`src/rtl/crc_pkg.sv`:
```
// crc_pkg: shared CRC-8 constants and one-hot FSM encoding for crc_check_unit.
package crc_pkg;
  localparam int CRC_W = 8;
  localparam logic [CRC_W-1:0] POLY = 8'h07;
  localparam logic [CRC_W-1:0] INIT = 8'h00;
  localparam int S_IDLE = 0;
  localparam int S_SHIFT = 1;
  localparam int S_DONE = 2;
  localparam logic [2:0] ST_IDLE = 3'b001;
  localparam logic [2:0] ST_SHIFT = 3'b010;
  localparam logic [2:0] ST_DONE = 3'b100;
endpackage

```
`src/rtl/crc8_step.sv`:
```
// crc8_step: combinational single-bit LFSR update, MSB-first, implicit top term.
module crc8_step
  import crc_pkg::*;
#(
  parameter int W = CRC_W,
  parameter logic [W-1:0] P = POLY
) (
  input  logic [W-1:0] crc_in,
  input  logic         bit_in,
  output logic [W-1:0] crc_out
);
  logic fb;
  assign fb = crc_in[W-1] ^ bit_in;
  assign crc_out = {crc_in[W-2:0], 1'b0} ^ (fb ? P : '0);
endmodule

```
`src/rtl/crc_check_unit.sv`:
```
// crc_check_unit: bit-serial CRC-8 generate/check engine with done/match handshake.
module crc_check_unit
  import crc_pkg::*;
#(
  parameter int DATA_W = 8,
  parameter int CW = (DATA_W > 1) ? $clog2(DATA_W) : 1
) (
  input  logic              clk,
  input  logic              reset,
  input  logic              start,
  input  logic              mode,
  input  logic [DATA_W-1:0] data_in,
  input  logic [CRC_W-1:0]  crc_ref,
  output logic              busy,
  output logic              done,
  output logic              match,
  output logic [CRC_W-1:0]  crc_out
);
  logic [2:0] state_q, state_d;
  logic [DATA_W-1:0] sh_q, sh_d;
  logic [CRC_W-1:0] crc_q, crc_d, ref_q, ref_d, out_q, out_d, nxt;
  logic [CW-1:0] cnt_q, cnt_d;
  logic mode_q, mode_d, match_q, match_d;
  crc8_step #(.W(CRC_W), .P(POLY)) u_step (.crc_in(crc_q), .bit_in(sh_q[DATA_W-1]), .crc_out(nxt));
  always_comb begin
    state_d = state_q;
    sh_d = sh_q;
    crc_d = crc_q;
    cnt_d = cnt_q;
    mode_d = mode_q;
    ref_d = ref_q;
    out_d = out_q;
    match_d = match_q;
    if (state_q[S_IDLE]) begin
      if (start) begin
        sh_d = data_in;
        crc_d = INIT;
        cnt_d = '0;
        mode_d = mode;
        ref_d = crc_ref;
        state_d = ST_SHIFT;
      end
    end else if (state_q[S_SHIFT]) begin
      sh_d = sh_q << 1;
      crc_d = nxt;
      cnt_d = cnt_q + CW'(1);
      if (cnt_q == CW'(DATA_W - 1)) begin
        state_d = ST_DONE;
        out_d = nxt;
        match_d = mode_q && (nxt == ref_q);
      end
    end else begin
      state_d = ST_IDLE;
    end
  end
  always_ff @(posedge clk) begin
    if (!reset) begin
      state_q <= ST_IDLE;
      sh_q <= '0;
      crc_q <= '0;
      cnt_q <= '0;
      mode_q <= 1'b0;
      ref_q <= '0;
      out_q <= '0;
      match_q <= 1'b0;
    end else begin
      state_q <= state_d;
      sh_q <= sh_d;
      crc_q <= crc_d;
      cnt_q <= cnt_d;
      mode_q <= mode_d;
      ref_q <= ref_d;
      out_q <= out_d;
      match_q <= match_d;
    end
  end
  assign busy = state_q[S_SHIFT] | state_q[S_DONE];
  assign done = state_q[S_DONE];
  assign match = match_q;
  assign crc_out = out_q;
endmodule

```
`config.mk`:
```
export PLATFORM = ihp-sg13g2
export DESIGN_NAME = crc_check_unit
export DESIGN_NICKNAME = d
export VERILOG_FILES = /design/src/rtl/crc_pkg.sv /design/src/rtl/crc8_step.sv /design/src/rtl/crc_check_unit.sv
export SDC_FILE = /design/constraint.sdc
export NUM_CORES = 1
export LEC_CHECK = 0
export ABC_AREA = 1
export BUFFER_PORTS_ARGS = -buffer_cell sg13g2_buf_2
export CORE_MARGIN = 20
export CORE_UTILIZATION = 50
export CTS_BUF_LIST = sg13g2_buf_4 sg13g2_buf_8 sg13g2_buf_16
export DETAILED_ROUTE_END_ITERATION = 6
export GPL_TIMING_DRIVEN = 0
export PLACE_DENSITY = 0.76
export SYNTH_ARGS = -nofsm -noshare
export SYNTH_HDL_FRONTEND = slang
export SYNTH_SLANG_ARGS = --single-unit
export TNS_END_PERCENT = 5
```
`constraint.sdc`:
```
create_clock -name clk -period 0.85 [get_ports clk]
set_input_delay 0.0425 -clock clk [delete_from_list [all_inputs] [get_ports clk]]
set_output_delay 0.0425 -clock clk [all_outputs]
set_load 0.01 [all_outputs]
```
==> results.toml <==
[detailed_routing]
drtPass1Iterations = 4
vias = 1740
wl_metal2_mm = 3.92
viasPerCell = 5.34
wl_mm = 7.11
first_iter_violations = 86
antenna_left = 0
post_drt_wl_per_cell_um = 21.8
drc = 0
wl_metal3_mm = 2.98
wl_metal4_um = 210

[sta]
drv_slew = 0
fin_ws_ns = -0.144
clock_skew_ns = 0.00254
hold_ws_ns = 0.0188
fmax_mhz = 1010
finalHoldViolCount = 0
min_period_ns = 0.994
slew_headroom_pct = 89.9
setup_viol = 26
tightest_slew_ns = 0.252
rsz0062_at_grt = "true"
drv_fanout = 0
min_period_over_period_pct = 117

[place]
place.gp.congestion = 0.486
dp_hpwl_mm = 5.12
dp.cells = 296
placed_area_sq_um = 4080
port_buffers = 30

[final_layout]
num_antenna_cells = 0
final_util_pct = 71.0
nNetsFinal = 341
drive_gt1_share_pct = 26.7
layout.cells.non_filler = 326
syn2layout_area_growth_pct = 35.8
design_area_sq_um = 4650

[logic_synthesis]
yosys.area.top_type_share_pct = 57.2
syn_area_sq_um = 3430
syn-instance-count = 215
synth_area_leaders = "dfrbpq_1, a21oi_1, o21ai_1, nand2_1, inv_1"
ys_seq_area_share_pct = 57.2
yosysMostFrequentCell = "dfrbpq_1"
yosys.area.top_type = "dfrbpq_1"
ys_ff_latch = 40
ys_warn_count = 1
ys.flop_type = "dfrbpq_1"
synthTopCellsByCount = "dfrbpq_1, a21oi_1, o21ai_1"
synth.distinct_cells = 20
syn_avg_cell_area_sq_um = 15.9

[die]
die_x_um = 123
dieHeight_um = 123
core_sq_um = 6550
initial_core_util_pct = 52.3
ioPinCount = 31
nWellTaps = 0
dieArea_sq_um = 15100
num_rows = 21

[grt]
overflow = 0
grt_pass1_wl_mm = 11.3
grt_max_degree = 9
track_usage_pct = 6.78
antenna_found_initial = 0
grt_pass1_vias = 1722

[setup_path]
cp.arrival_ns = 1.09
cp_top_family = "XOR/XNOR gates"
crit_type = "flip-flop to flip-flop"
cp_cell_sequence = "xnor2_1 > xnor2_1 > nand2_1 > nand2_1 > nand3_1 > a21oi_1"
start_kind = "flip-flop"
path_max_fanout = 5
critPathCaptureType = "flip-flop"
cp_slowest_cell = "xnor2_1"
worstPathRequired_ns = 0.95
cpPeakStageDelay_ns = 0.22
worst-path-buf-inv = 0

[cts]
clock-sinks = 40
cts_root_buf = "buf_4"
clk_latency_ns = 0.22
htree_levels = 3
cts_tree = "built"
clk_pin_slew_ns = 0.04
cts_buffer_depth = 2
cts-buffers-inserted = 9

[power_and_ir_drop]
peakVddDrop_uv = 8820
power_leakage_nw = 147
p_per_area_nw_per_um2 = 833

[run_status]
violations = "setup timing"
status = "complete, but fails checks"

[worst_hold_path]
hold_path.class = "input port to flip-flop"

[flow_run]
drv_cap = 0
## through the flow
step	setup slack [ns]	setup TNS (ns)	power, mW
finish	-0.144	-1.76	3.88
global route	-0.233	-3.26	4.02
CTS	-0.0983	-1.17	3.88
detailed placement	-0.528	-10.12	2.97
global placement	-0.160	-2.94	2.94
floorplan	-0.0248	-0.0484	2.86
## timing repair
action	CTS	global route
resized for setup	48	11
hold buffers	0	1
endpoints found under the setup margin	37	36
pin swaps	13	8
setup buffers	13	0
hold endpoints to repair	0	1
cloned	0	0
## cells in the final DEF, fill, tap and decap left out, types with 7 or more instances in the layout
cell,count
nand2_1,16
buf_4,13
dfrbpq_1,35
tiehi,40
o21ai_1,29
buf_8,7
a22oi_1,9
buf_1,15
buf_2,38
nor2_1,16
inv_1,31
a21oi_1,30
## state kept, by name (all words and copies together), names as in the netlist
signal   flops
cnt_q        3
crc_q        8
ref_q        8
crc_out      8
state_q      3
sh_q         8
mode_q       1
match        1
## final cells by class
| cell class | instances | area, sq um |
|---|---|---|
| buffer | 11 | 169 |
| clock buffer | 9 | 131 |
| clock inverter | 7 | 38.1 |
| fill | 324 | 1900 |
| inverter | 30 | 178 |
| multi-input combinational | 133 | 1260 |
| sequential | 40 | 1970 |
| tie | 40 | 290 |
| timing repair buffer | 56 | 615 |
## cells by family (layout without fill, tap and decap cells)
| kind of cell | count (synthesis) | count (layout) | synth area share (%) |
|---|---|---|---|
| AND/OR/NAND/NOR | 52 | 52 | 11.8 |
| buffers and inverters | 41 | 113 | 7.73 |
| AO/OA/AOI/OAI | 74 | 74 | 20.1 |
| multiplexers | 1 | 1 | 0.529 |
| flip-flops | 40 | 40 | 57.2 |
| XOR/XNOR | 6 | 6 | 2.54 |
| other | 1 | 40 | 0.212 |
## report_power, final
part	switching [mW]	total (mW)	internal (mW)
Clock	0.435	0.848	0.413
Sequential	0.0248	2.65	2.63
Combinational	0.206	0.374	0.168
## path summary, 6_finish.rpt
check                            start                     to  slack [ns]  depth (start not counted)
hold reg to reg   sh_q[6]$_SDFFE_PN0P_   sh_q[6]$_SDFFE_PN0P_        0.31                          2
setup reg to reg  sh_q[7]$_SDFFE_PN0P_     match$_SDFFE_PN0P_       -0.14                          6
setup / recovery  sh_q[7]$_SDFFE_PN0P_     match$_SDFFE_PN0P_       -0.14                          6
hold / removal              crc_ref[1]  ref_q[1]$_SDFFE_PN0P_        0.02                          3
## layer usage
layer | vias up | GRT usage (%) | share of wire (%)
Metal1 | 923 | - | -
Metal3 | 46 | 10.1 | 42
Metal2 | 771 | 17.9 | 55
Metal4 | 0 | 0.124 | 3.0
Metal5 | - | 0 | 0
## worst reg2reg max path, delay by kind of cell (launching register included)
kind	cells	stage delay, ns
AO/OA/AOI/OAI	1	0.07
XOR/XNOR	2	0.40
AND/OR/NAND/NOR	3	0.20
flip-flops	1	0.20
No activity file was read; power rests on OpenSTA's default activity.
